<file path="src/rtl/bcd_arb_pkg.sv">
// Shared types and helpers for the round-robin BCD decoder arbiter.
// The decoder self-check is built only when BCD_ARB_CHECK_EN is defined.
package bcd_arb_pkg;

  localparam logic [1:0] ST_IDLE  = 2'd0;
  localparam logic [1:0] ST_DRIVE = 2'd1;
  localparam logic [1:0] ST_CAPT  = 2'd2;
  localparam logic [1:0] ST_RESP  = 2'd3;

  localparam int unsigned BCD_MAX = 9;
  localparam int unsigned DEC_W   = 9;
  localparam int unsigned CNT_W   = 4;

  // One-hot {B9..B1} a healthy decoder produces for digit d; zero for d=0.
  function automatic logic [DEC_W-1:0] bcd_expect(input logic [3:0] d);
    if (d == 4'd0 || 32'(d) > BCD_MAX) return '0;
    return DEC_W'(1) << (d - 4'd1);
  endfunction

endpackage

</file>
<file path="src/rtl/bcd_rr_pick.sv">
// Combinational round-robin picker: first set request at or after ptr, circular.
module bcd_rr_pick #(
  parameter int unsigned NREQ = 4,
  parameter int unsigned IDW  = 2
) (
  input  logic [NREQ-1:0] req,
  input  logic [IDW-1:0]  ptr,
  output logic [NREQ-1:0] onehot_c,
  output logic [IDW-1:0]  idx_c,
  output logic            any_c
);

  logic [IDW-1:0] j;

  always_comb begin
    onehot_c = '0;
    idx_c    = '0;
    any_c    = 1'b0;
    j        = '0;
    for (int unsigned k = 0; k < NREQ; k++) begin
      j = IDW'((32'(ptr) + k) % NREQ);
      if (!any_c && req[j]) begin
        any_c       = 1'b1;
        idx_c       = j;
        onehot_c[j] = 1'b1;
      end
    end
  end

endmodule

</file>
<file path="src/rtl/bcd_dec_arbiter.sv">
// Round-robin arbiter sharing one BCD-to-decimal decoder between NREQ requesters.
// Define BCD_ARB_CHECK_EN to add the decoder pattern check and chk_fail output.
module bcd_dec_arbiter
  import bcd_arb_pkg::*;
#(
  parameter int unsigned NREQ   = 4,
  parameter int unsigned SETTLE = 1,
  parameter int unsigned IDW    = $clog2(NREQ)
) (
  input  logic              clk,
  input  logic              rst_n,
  input  logic [NREQ-1:0]   req,
  input  logic [4*NREQ-1:0] req_digit,
  output logic [NREQ-1:0]   gnt,
  output logic              A1,
  output logic              A2,
  output logic              A4,
  output logic              A8,
  input  logic              B1,
  input  logic              B2,
  input  logic              B3,
  input  logic              B4,
  input  logic              B5,
  input  logic              B6,
  input  logic              B7,
  input  logic              B8,
  input  logic              B9,
  output logic              rsp_valid,
  input  logic              rsp_ready,
  output logic [IDW-1:0]    rsp_id,
  output logic [DEC_W-1:0]  rsp_dec,
  output logic              rsp_err
`ifdef BCD_ARB_CHECK_EN
  ,
  output logic              chk_fail
`endif
);

  logic [1:0]       state_q, state_d;
  logic [IDW-1:0]   ptr_q, ptr_d;
  logic [NREQ-1:0]  gnt_q, gnt_d;
  logic [3:0]       a_q, a_d;
  logic             vld_q, vld_d;
  logic [IDW-1:0]   id_q, id_d;
  logic [DEC_W-1:0] dec_q, dec_d;
  logic             err_q, err_d;
  logic [CNT_W-1:0] cnt_q, cnt_d;
`ifdef BCD_ARB_CHECK_EN
  logic             chk_q, chk_d;
`endif

  logic [NREQ-1:0]  pick_oh;
  logic [IDW-1:0]   pick_idx;
  logic             pick_any;
  logic [3:0]       digits [NREQ];
  logic [3:0]       sel_digit;
  logic [DEC_W-1:0] b_vec;

  assign b_vec = {B9, B8, B7, B6, B5, B4, B3, B2, B1};

  always_comb begin
    for (int unsigned i = 0; i < NREQ; i++) digits[i] = req_digit[4*i +: 4];
  end

  assign sel_digit = digits[pick_idx];

  bcd_rr_pick #(.NREQ(NREQ), .IDW(IDW)) u_pick (
    .req      (req),
    .ptr      (ptr_q),
    .onehot_c (pick_oh),
    .idx_c    (pick_idx),
    .any_c    (pick_any)
  );

  // State and datapath registers.
  always_ff @(posedge clk or negedge rst_n) begin
    if (!rst_n) begin
      state_q <= ST_IDLE;
      ptr_q   <= '0;
      gnt_q   <= '0;
      a_q     <= '0;
      vld_q   <= 1'b0;
      id_q    <= '0;
      dec_q   <= '0;
      err_q   <= 1'b0;
      cnt_q   <= '0;
`ifdef BCD_ARB_CHECK_EN
      chk_q   <= 1'b0;
`endif
    end else begin
      state_q <= state_d;
      ptr_q   <= ptr_d;
      gnt_q   <= gnt_d;
      a_q     <= a_d;
      vld_q   <= vld_d;
      id_q    <= id_d;
      dec_q   <= dec_d;
      err_q   <= err_d;
      cnt_q   <= cnt_d;
`ifdef BCD_ARB_CHECK_EN
      chk_q   <= chk_d;
`endif
    end
  end

  // Next-state and next-output logic.
  always_comb begin
    state_d = state_q;
    ptr_d   = ptr_q;
    gnt_d   = '0;
    a_d     = a_q;
    vld_d   = vld_q;
    id_d    = id_q;
    dec_d   = dec_q;
    err_d   = err_q;
    cnt_d   = cnt_q;
`ifdef BCD_ARB_CHECK_EN
    chk_d   = chk_q;
`endif
    case (state_q)
      ST_IDLE: begin
        a_d = '0;
        if (pick_any) begin
          gnt_d = pick_oh;
          id_d  = pick_idx;
          cnt_d = '0;
          if (32'(sel_digit) <= BCD_MAX) begin
            a_d     = sel_digit;
            state_d = ST_DRIVE;
          end else begin
            err_d   = 1'b1;
            dec_d   = '0;
            state_d = ST_RESP;
          end
        end
      end
      ST_DRIVE: begin
        if (32'(cnt_q) == SETTLE - 1) state_d = ST_CAPT;
        else cnt_d = cnt_q + CNT_W'(1);
      end
      ST_CAPT: begin
        dec_d   = b_vec;
        err_d   = 1'b0;
        vld_d   = 1'b1;
        state_d = ST_RESP;
`ifdef BCD_ARB_CHECK_EN
        if (b_vec != bcd_expect(a_q)) begin
          chk_d = 1'b1;
          err_d = 1'b1;
        end
`endif
      end
      ST_RESP: begin
        // Invalid digits arrive here with valid still low; raise it one cycle later.
        if (!vld_q) begin
          vld_d = 1'b1;
        end else if (rsp_ready) begin
          vld_d   = 1'b0;
          ptr_d   = (32'(id_q) == NREQ - 1) ? '0 : id_q + IDW'(1);
          a_d     = '0;
          state_d = ST_IDLE;
        end
      end
      default: state_d = ST_IDLE;
    endcase
  end

  assign gnt       = gnt_q;
  assign A1        = a_q[0];
  assign A2        = a_q[1];
  assign A4        = a_q[2];
  assign A8        = a_q[3];
  assign rsp_valid = vld_q;
  assign rsp_id    = id_q;
  assign rsp_dec   = dec_q;
  assign rsp_err   = err_q;
`ifdef BCD_ARB_CHECK_EN
  assign chk_fail  = chk_q;
`endif

endmodule
</file>
<file path="config.mk">
export PLATFORM = ihp-sg13g2
export DESIGN_NAME = bcd_dec_arbiter
export DESIGN_NICKNAME = d
export VERILOG_FILES = /design/src/rtl/bcd_arb_pkg.sv /design/src/rtl/bcd_rr_pick.sv /design/src/rtl/bcd_dec_arbiter.sv
export SDC_FILE = /design/constraint.sdc
export NUM_CORES = 1
export LEC_CHECK = 0
export BUFFER_PORTS_ARGS = -buffer_cell sg13g2_buf_2
export CORE_MARGIN = 18
export CORE_UTILIZATION = 57
export CTS_CLUSTER_DIAMETER = 200
export DETAILED_ROUTE_END_ITERATION = 7
export GPL_ROUTABILITY_DRIVEN = 0
export PLACE_DENSITY = 0.87
export SKIP_LAST_GASP = 1
export SYNTH_ARGS = -nofsm -noshare
export SYNTH_HDL_FRONTEND = slang
export SYNTH_SLANG_ARGS = --single-unit
</file>
<file path="constraint.sdc">
create_clock -name clk -period 2.7 [get_ports clk]
set_clock_uncertainty 0.05 [all_clocks]
set_input_delay 0.54 -clock clk [delete_from_list [all_inputs] [get_ports clk]]
set_output_delay 0.54 -clock clk [all_outputs]
set_load 0.03 [all_outputs]
</file>
==> results.cfg, run 1 <==
[timing]
finalSetupTns_ns = 0
worst_pin_slew_ns = 0.564
hold_ws_ns = 0.239
drv_fanout = 0
setup_viol = 0
fin_ws_ns = 0.817
rsz0062_at_grt = false
relSlewSlack_pct = 77.5
period_share_pct = 69.7
hold_viol = 0
report.final.slew_viol_count = 0
min_period_ns = 1.88
clock.fmax_mhz = 531

[cts]
clock_latency_ns = 0.21
htreeDepth = 3
path_clk_slew_ns = 0.04
cts_sinks = 29
hold_buffers = 0
cts_root_buf = buf_4
cts_tree = built
cts_resized = 0
cts_setup_buffers = 0
cts_buffers = 9
cts.path.max_buffers = 2

[min_path]
min_from = rsp_err
worstHoldEndpoint = rsp_err
hold_class = reg -> reg
hold-path-cell-count = 2

[setup_path]
crit_slowest_cell = mux4_1
worstPathRequired_ns = 2.73
r2r-start = ptr_q[0]
ff2ff_setup_slack_ns = 0.83
r2r_end = rsp_dec[5]
path_max_fanout = 8
critical-path-max-stage-delay_ns = 0.34
critical_path_arrival_ns = 1.91
rr_worst_depth = 9
cp_common_cell = buf_1
startpoint_type = input pin
critPathBufInv = 3
cp_top_family = buffers and inverters
crit_chain = buf_2 > nor2_1 > a221oi_1 > nand3_1 > buf_1 > mux4_1 > a21oi_2 > buf_1 > a22oi_1
crit_path_end_kind = flip-flop
crit_type = in -> reg

[detailed_routing]
drc = 0
wire_per_inst_um = 23.1
drtAntennaViolNets = 0
vias = 1515
wl_mm = 5.82
via_per_inst = 6.01
drtIter0Drc = 121
dr.pass1.iters = 4

[synth]
ys_seq_elements = 29
synthTopCellsByArea = dfrbpq_1, mux4_1, nand2_1
yosysMostFrequentCell = dfrbpq_1
avgSynthCellArea_um2 = 16.7
syn_nets = 213
synth_top_area_share_pct = 46.9
yosysTopAreaCell = dfrbpq_1
yosys_warnings = 1
ys_types = 29
ys_top_cells_by_count = dfrbpq_1, nand2_1, o21ai_1
synth_ff_type = dfrbpq_1
synthCells = 181
synthesis.area_mm2 = 0.00303
ys_seq_area_share_pct = 46.9

[power_and_ir_drop]
irDropWorstVdd_uv = 5950
power_density_mw_per_mm2 = 505
p_leak_nw = 118

[floorplanning]
core_mm2 = 0.00521
dieArea_mm2 = 0.0119
die_x_um = 109
die_height_um = 109
initial_core_util_pct = 58.1
taps = 0
io-pin-count = 53
row_count = 19

[global_route]
grt_pass1_vias = 1553
gr-total-overflow = 0
grt_max_degree = 9
grt_usage_pct = 7.22
grt_antenna_before_repair = 0
grt_pass1_wl_mm = 9.50

[cells_and_area]
area_growth_pct = 20.0
multiInputGateArea_mm2 = 0.00139
ff_latch_area_mm2 = 0.00142
fillers = 258
final_net_count = 283
final_util_pct = 69.8
final_layout_size_suffix_gt1_share_pct = 25.0
diodes = 0

[place]
dpl.hpwl_mm = 4.75
port_buffers = 52
dp_slack_ns = 0.611

[run]
cap_violations = 0

[status]
outcome = complete, no violations
routing by layer:
metal	share of wire, %	track usage [%]	wire length, um
Metal5	0	0	0
Metal4	2.6	0	152
Metal3	47	11.5	2720
Metal2	51	18.3	2940
per-stage QoR:
step	instances	power (mW)	instance area, um^2
final	252	1.83	3630
after global routing	252	1.94	3630
after global placement	240	1.60	3490
after floorplan	181	1.45	3030
after CTS	252	1.84	3630
after detailed placement	240	1.61	3490
cells by family (layout without fill, tap and decap cells):
| group | count (synthesis) | in the layout | synth area share, % |
|---|---|---|---|
| DFF | 29 | 29 | 46.9 |
| buffers and inverters | 24 | 95 | 7.26 |
| xor gates and xnor gates | 2 | 2 | 0.959 |
| AOI/OAI and AO/OA | 39 | 39 | 13.1 |
| muxes | 9 | 9 | 10.0 |
| and+or+nand+nor | 78 | 78 | 21.7 |
placed cells by master, fill, tap and decap left out, drive strengths merged, types with 2 or more instances in the layout:
cell and n:
buf 75, dfrbpq 29, nand2 28, inv 20
o21ai 17, nor2b 15, nor2 10, nand3 9
a22oi 9, a21oi 8, mux4 7, nor3 5
nand2b 3, a21o 3, and3 2, and2 2
a221oi 2, mux2 2, xor2 2
registers in the layout, summed over array words and instances, names as in the netlist:
register	cells
ptr_q	2
cnt_q	4
rsp_id	2
state_q	2
a_q	4
rsp_dec	9
rsp_err	1
rsp_valid	1
gnt	4
worst max-delay path by stage:
stage,start,slack [ns],cells past startpoint,to
after floorplan,req[2],1.13,7,rsp_dec[1]
after global placement,req[3],0.65,9,rsp_dec[5]
after detailed placement,req[3],0.61,9,rsp_dec[5]
after CTS,ptr_q[1],0.84,7,rsp_dec[5]
after global routing,ptr_q[1],0.68,7,rsp_dec[5]
final,req[3],0.82,9,rsp_dec[5]
report_power, final:
group	switching [mW]	internal (mW)
clock network	0.101	0.125
logic	0.409	0.326
registers	0.0690	0.804
total	0.579	1.25
final cells by class:
class,count,area share [%]
inverters,17,2.90
flip-flops and latches,29,39.1
clock buffers,9,3.60
multi-input cells,128,38.2
clock inverters,3,0.450
repair buffers,66,15.8
worst reg2reg max path, stage by stage (launching register included):
cell	delay, ns
dfrbpq_1	0.21
buf_1	0.17
and2_1	0.13
nand3_1	0.09
nand3_1	0.05
buf_1	0.30
mux4_1	0.34
a21oi_2	0.11
buf_1	0.18
a22oi_1	0.11
Note: power is estimated with default switching activity, not from simulation.
==> inputs of run 2 (changes only) <==
--- a/config.mk
+++ b/config.mk
@@ -7,11 +7,11 @@
 export LEC_CHECK = 0
 export BUFFER_PORTS_ARGS = -buffer_cell sg13g2_buf_2
 export CORE_MARGIN = 18
-export CORE_UTILIZATION = 57
+export CORE_UTILIZATION = 53
 export CTS_CLUSTER_DIAMETER = 200
 export DETAILED_ROUTE_END_ITERATION = 7
 export GPL_ROUTABILITY_DRIVEN = 0
-export PLACE_DENSITY = 0.87
+export PLACE_DENSITY = 0.82
 export SKIP_LAST_GASP = 1
 export SYNTH_ARGS = -nofsm -noshare
 export SYNTH_HDL_FRONTEND = slang
==> constraint.sdc (replaced) <==
create_clock -name clk -period 1.91 [get_ports clk]
set_clock_uncertainty 0.05 [all_clocks]
set_input_delay 0.382 -clock clk [delete_from_list [all_inputs] [get_ports clk]]
set_output_delay 0.382 -clock clk [all_outputs]
set_load 0.03 [all_outputs]
==> run 2 against run 1 <==
Net effect:
- clock power increased by 44%
- first-iteration DRC count decreased by 17%
- utilization decreased by 2.1 points
- sequential share of layout area decreased by 0.097 points
- flip-flop and latch count unchanged
- count of clock-buffer cells in the layout unchanged
- register-to-register slack got worse by 0.63 ns
- non-clock buffer count increased by 1
- combinational power increased by 40%
- worst setup slack got worse by 0.62 ns
- global-route usage decreased by 0.089 points
==> results.cfg, run 2 (synthesis gave the netlist of run 1 again) <==
[cts]
cts_resized = 0
cts.path.max_buffers = 2
cts_sinks = 29
cts_tree = built
path_clk_slew_ns = 0.04
hold_buffers = 0
clock_latency_ns = 0.22
cts_buffers = 9
htreeDepth = 3
cts_setup_buffers = 0
cts_root_buf = buf_4

[status]
outcome = complete, no violations

[cells_and_area]
diodes = 0
final_net_count = 284
largest_register_ffs = 9
final_cell_mix = buf_2, dfrbpq_1, nand2_1
multiInputGateArea_mm2 = 0.00139
ff_latch_area_mm2 = 0.00142
area_growth_pct = 20.3
final_layout_size_suffix_gt1_share_pct = 25.3
fillers = 299
final_common_cell = buf_2

[setup_path]
critical-path-max-stage-delay_ns = 0.28
startpoint_type = flip-flop
crit_path_end_kind = flip-flop
cp-startpoint = ptr_q[1]
crit_chain = buf_1 > nand2b_1 > a21oi_1 > a221oi_1 > buf_1 > mux4_1 > a21oi_2 > buf_1 > a22oi_1
path_max_fanout = 8
ff2ff_setup_slack_ns = 0.20
cp_common_cell = buf_1
worstPathRequired_ns = 1.95
critical_path_arrival_ns = 1.75
rr_worst_depth = 9
r2r-start = ptr_q[1]
crit_end = rsp_dec[6]
crit_slowest_cell = dfrbpq_1
crit_type = reg -> reg
r2r_end = rsp_dec[6]

[global_route]
gr-total-overflow = 0
grt_pass1_wl_mm = 9.74
grt_usage_pct = 7.13
grt.metal2_usage_pct = 17.9
grt_antenna_before_repair = 0
use_metal4_pct = 0
grt_max_degree = 9
top_usage_layer = Metal2
grt_pass1_vias = 1596
use_metal3_pct = 11.4

[timing]
min_period_ns = 1.71
finalSetupTns_ns = 0
hold_ws_ns = 0.241
worst_pin_slew_ns = 0.239
period_share_pct = 89.4
report.final.slew_viol_count = 0
hold_viol = 0
drv_fanout = 0
rsz0062_at_grt = false
clock.fmax_mhz = 585
setup_viol = 0
relSlewSlack_pct = 90.5

[place]
dpl.hpwl_mm = 4.90
port_buffers = 52

[floorplanning]
core_mm2 = 0.00538
die_height_um = 112
io-pin-count = 53
die_x_um = 112
row_count = 19
initial_core_util_pct = 56.3
dieArea_mm2 = 0.0124
taps = 0

[power_and_ir_drop]
irDropWorstVdd_uv = 5070
p_leak_nw = 125
power_density_mw_per_mm2 = 717
power_mw = 2.61

[detailed_routing]
via_per_inst = 5.94
wire_per_inst_um = 23.9
drtIter0Drc = 101
drc = 0
drtAntennaViolNets = 0
vias = 1503
dr.pass1.iters = 4
wl_mm = 6.05

[min_path]
hold_class = reg -> reg

[run]
cap_violations = 0
==> run 2: how the worst min path moves through the flow <==
stage / cells past startpoint / slack (ns) / endpoint / startpoint
finish: 2 / 0.24 / rsp_err / rsp_err
CTS: 2 / 0.25 / rsp_dec[2] / rsp_dec[2]
detailed placement: 2 / 0.23 / rsp_err / rsp_err
global route: 2 / 0.26 / rsp_err / rsp_err
floorplan: 1 / 0.23 / cnt_q[2] / cnt_q[2]
global placement: 2 / 0.23 / rsp_err / rsp_err
==> run 2: area by class of cell <==
cell class / instances / area share (%)
Clock buffer: 9 / 3.59
Clock inverter: 3 / 0.448
Multi-Input combinational cell: 128 / 38.1
Inverter: 17 / 2.89
Sequential cell: 29 / 39.0
Timing Repair Buffer: 67 / 16.0
==> run 2: worst max-delay path: cells and delay by family (launching register included) <==
family,cells,cell delay [ns]
AND/OR/NAND/NOR,1,0.09
flip-flops,1,0.28
buffers and inverters,3,0.58
multiplexers,1,0.22
AO/OA/AOI/OAI,4,0.35
==> run 2: where the power goes <==
part	total, mW	internal, mW	switching [mW]
Clock	0.325	0.176	0.148
Combinational	1.03	0.460	0.573
Sequential	1.25	1.14	0.117
==> run 2: metrics by stage <==
step	utilization, %	area, um^2	worst slack, ns	cells
final	67.7	3640	0.202	253
after global routing	67.7	3640	0.0479	253
after CTS	67.7	3640	0.201	253
after detailed placement	65.0	3490	0.129	241
after global placement	65.0	3490	0.147	241
after floorplan	-	3030	0.500	181
==> run 2: layer usage <==
layer	routed length, um	vias to the layer above
Metal5	0	-
Metal4	120	0
Metal3	2760	32
Metal2	3170	671
Metal1	-	800
==> inputs of run 3 (changes only) <==
--- a/config.mk
+++ b/config.mk
@@ -5,13 +5,14 @@
 export SDC_FILE = /design/constraint.sdc
 export NUM_CORES = 1
 export LEC_CHECK = 0
+export ABC_AREA = 1
 export BUFFER_PORTS_ARGS = -buffer_cell sg13g2_buf_2
 export CORE_MARGIN = 18
 export CORE_UTILIZATION = 53
 export CTS_CLUSTER_DIAMETER = 200
 export DETAILED_ROUTE_END_ITERATION = 7
 export GPL_ROUTABILITY_DRIVEN = 0
-export PLACE_DENSITY = 0.82
+export PLACE_DENSITY = 0.81
 export SKIP_LAST_GASP = 1
 export SYNTH_ARGS = -nofsm -noshare
 export SYNTH_HDL_FRONTEND = slang
==> run 3 against run 2 <==
Net effect:
- the run now ends with negative setup slack unresolved
- clock power about the same
- critical path depth increased by 11
- synthesized cell count increased by 30%
- sequential share of layout area decreased by 6.6 points
- count of clock-buffer cells in the layout unchanged
- utilization increased by 13 points
- register-to-register slack got worse by 0.32 ns
- design area increased by 21%
- synthesized area increased by 2.5%
- critical endpoint is now gnt[0]
- largest cell class is now multi-input combinational cells
==> results.cfg, run 3 <==
[floorplanning]
row_count = 19
core_mm2 = 0.00545
die_height_um = 112
dieArea_mm2 = 0.0127
die_x_um = 112
initial_core_util_pct = 56.9
io-pin-count = 53
taps = 0

[global_route]
grt_usage_pct = 7.14
grt_pass1_vias = 1712
grt_antenna_before_repair = 0
gr-total-overflow = 0
grt_max_degree = 9
grt_pass1_wl_mm = 10.1

[cts]
cts_root_buf = buf_4
cts.path.max_buffers = 2
cts_sinks = 29
hold_buffers = 0
htreeDepth = 3
clock_latency_ns = 0.21
path_clk_slew_ns = 0.04
cts_buffers = 9
cts_tree = built

[cells_and_area]
final_layout_size_suffix_gt1_share_pct = 32.7
multiInputGateArea_mm2 = 0.00161
fin_area_mm2 = 0.00440
area_growth_pct = 41.8
largest_register_ffs = 9
final_net_count = 395
final_cell_mix = buf_1, buf_2, nand2_1
final_common_cell = buf_1
fillers = 228
diodes = 0
ff_latch_area_mm2 = 0.00142

[timing]
hold_ws_ns = 0.238
setup_viol = 4
min_period_ns = 2.02
period_share_pct = 106
clock.fmax_mhz = 494
drv_fanout = 0
rsz0062_at_grt = true
report.final.slew_viol_count = 0
worst_pin_slew_ns = 0.230
relSlewSlack_pct = 90.8
hold_viol = 0
fin_ws_ns = -0.114

[synth]
ys_top_cells_by_count = nand2_1, nor2_1, dfrbpq_1
synth_compound_area_share_pct = 8.07
ys_seq_area_share_pct = 45.8
avgSynthCellArea_um2 = 13.1
synth_top_area_share_pct = 45.8
ys_types = 23
yosysTopAreaCell = dfrbpq_1
synthTopCellsByArea = dfrbpq_1, nand2_1, nor2_1
synth_ff_type = dfrbpq_1
synthesis.area_mm2 = 0.00310
syn_nets = 268
yosysMostFrequentCell = nand2_1
yosys_warnings = 1
synth.area.mux_share_pct = 0
yosys.area_share.simple_pct = 37.9
synthXorXnorAreaFrac_pct = 1.40
synth_comb_area_leader = simple AND/OR/NAND/NOR gates
synthCells = 236
ys_seq_elements = 29

[setup_path]
startpoint_type = flip-flop
r2r-start = ptr_q[0]
crit_type = reg -> reg
worstPathRequired_ns = 1.94
ff2ff_setup_slack_ns = -0.11
path_max_fanout = 7
rr_worst_depth = 20
crit_path_end_kind = flip-flop
critical_path_arrival_ns = 2.05
r2r_end = gnt[0]

[detailed_routing]
drtAntennaViolNets = 0
highest_layer = Metal4
metal3_length_mm = 2.97
dr.pass1.iters = 4
route.metal4.wl_um = 515
wire_per_inst_um = 20.9
drtIter0Drc = 113
vias = 1944
metal2_length_mm = 4.14
via_per_inst = 5.34
wl_mm = 7.63
drc = 0

[power_and_ir_drop]
power_density_mw_per_mm2 = 848
irDropWorstVdd_uv = 10800
p_leak_nw = 97.4

[place]
port_buffers = 52
dpl.hpwl_mm = 5.12
placed_area_mm2 = 0.00374

[min_path]
worstHoldEndpoint = rsp_err
min_from = rsp_err
hold-path-cell-count = 2
hold_class = reg -> reg

[status]
outcome = finished, violations left
violations = negative setup slack

[run]
cap_violations = 0
==> run 3: cell count changes in the layout (fill, tap and decap cells not counted), moves of 4 or more <==
cell | previous run | this run
inv_1 | 19 | 28
a22oi_1 | 9 | 2
a21oi_1 | 7 | 15
nor2b_1 | 15 | 2
nand2_1 | 28 | 39
nand2b_1 | 3 | 7
nand2_2 | 0 | 32
mux4_1 | 7 | 0
nor2_2 | 0 | 7
nand3_1 | 9 | 21
nor2_1 | 10 | 28
buf_1 | 14 | 58
o21ai_1 | 17 | 7
buf_8 | 0 | 5
==> run 3: repair_timing <==
| item | 4_1_cts | 5_1_grt |
|---|---|---|
| hold endpoints to repair | 0 | 0 |
| gates resized for setup | 2 | 47 |
| pin swaps | 0 | 13 |
| endpoints found under the setup margin | 7 | 14 |
| setup buffers | 0 | 40 |
==> run 3: through the flow <==
stage | instances | setup TNS (ns) | utilization, % | total power [mW] | worst slack [ns]
after floorplan | 236 | 0 | - | 2.40 | 0.166
after detailed placement | 312 | -0.954 | 68.6 | 2.95 | -0.123
after global routing | 364 | -2.32 | 80.7 | 4.00 | -0.207
after CTS | 324 | 0 | 71.5 | 3.28 | 0.0269
final | 364 | -0.124 | 80.7 | 3.73 | -0.114
after global placement | 312 | -0.557 | 68.6 | 2.91 | -0.0678
==> run 3: worst max path at each step <==
stage | startpoint | end | slack [ns] | cells after the start
finish | ptr_q[0] | gnt[0] | -0.11 | 20
floorplan | req[2] | rsp_dec[0] | 0.17 | 18
global placement | req[2] | rsp_dec[8] | -0.07 | 19
CTS | ptr_q[1] | rsp_dec[6] | 0.03 | 16
global route | ptr_q[0] | gnt[0] | -0.21 | 20
detailed placement | req[2] | rsp_dec[6] | -0.12 | 19
==> run 3: power by group <==
group | internal [mW] | total, mW | switching [mW]
sequential | 1.20 | 1.33 | 0.134
clock | 0.177 | 0.322 | 0.146
combinational | 0.886 | 2.08 | 1.19
==> run 3: cell type report <==
class / count / share of cell area (%)
repair buffers: 119 / 23.9
clock buffers: 9 / 2.97
inverters: 28 / 3.75
clock inverters: 3 / 0.371
multi-input cells: 176 / 36.6
flip-flops and latches: 29 / 32.4
==> run 3: cell families after synthesis <==
family,Yosys count
AOI/OAI and AO/OA,26
xor gates and xnor gates,3
buffers and inverters,31
DFF,29
and+or+nand+nor,147
==> run 3: worst max-delay path: stages, from the launching register on <==
cell	delay, ns
dfrbpq_2	0.26
buf_8	0.11
nor2_2	0.12
nor2_2	0.08
nand2_1	0.04
nand3_1	0.12
buf_1	0.11
buf_1	0.07
buf_1	0.06
buf_1	0.07
buf_1	0.07
buf_1	0.07
buf_1	0.07
buf_1	0.08
buf_1	0.07
buf_1	0.07
buf_1	0.07
buf_1	0.07
nor3_1	0.08
a221oi_1	0.06
nor2_1	0.09
==> run 3: routing by layer <==
layer	global-route usage (%)	vias to the layer above
Metal2	18.1	833
Metal4	0	0
Metal3	11.3	74
Metal1	-	1037
Metal5	0	-
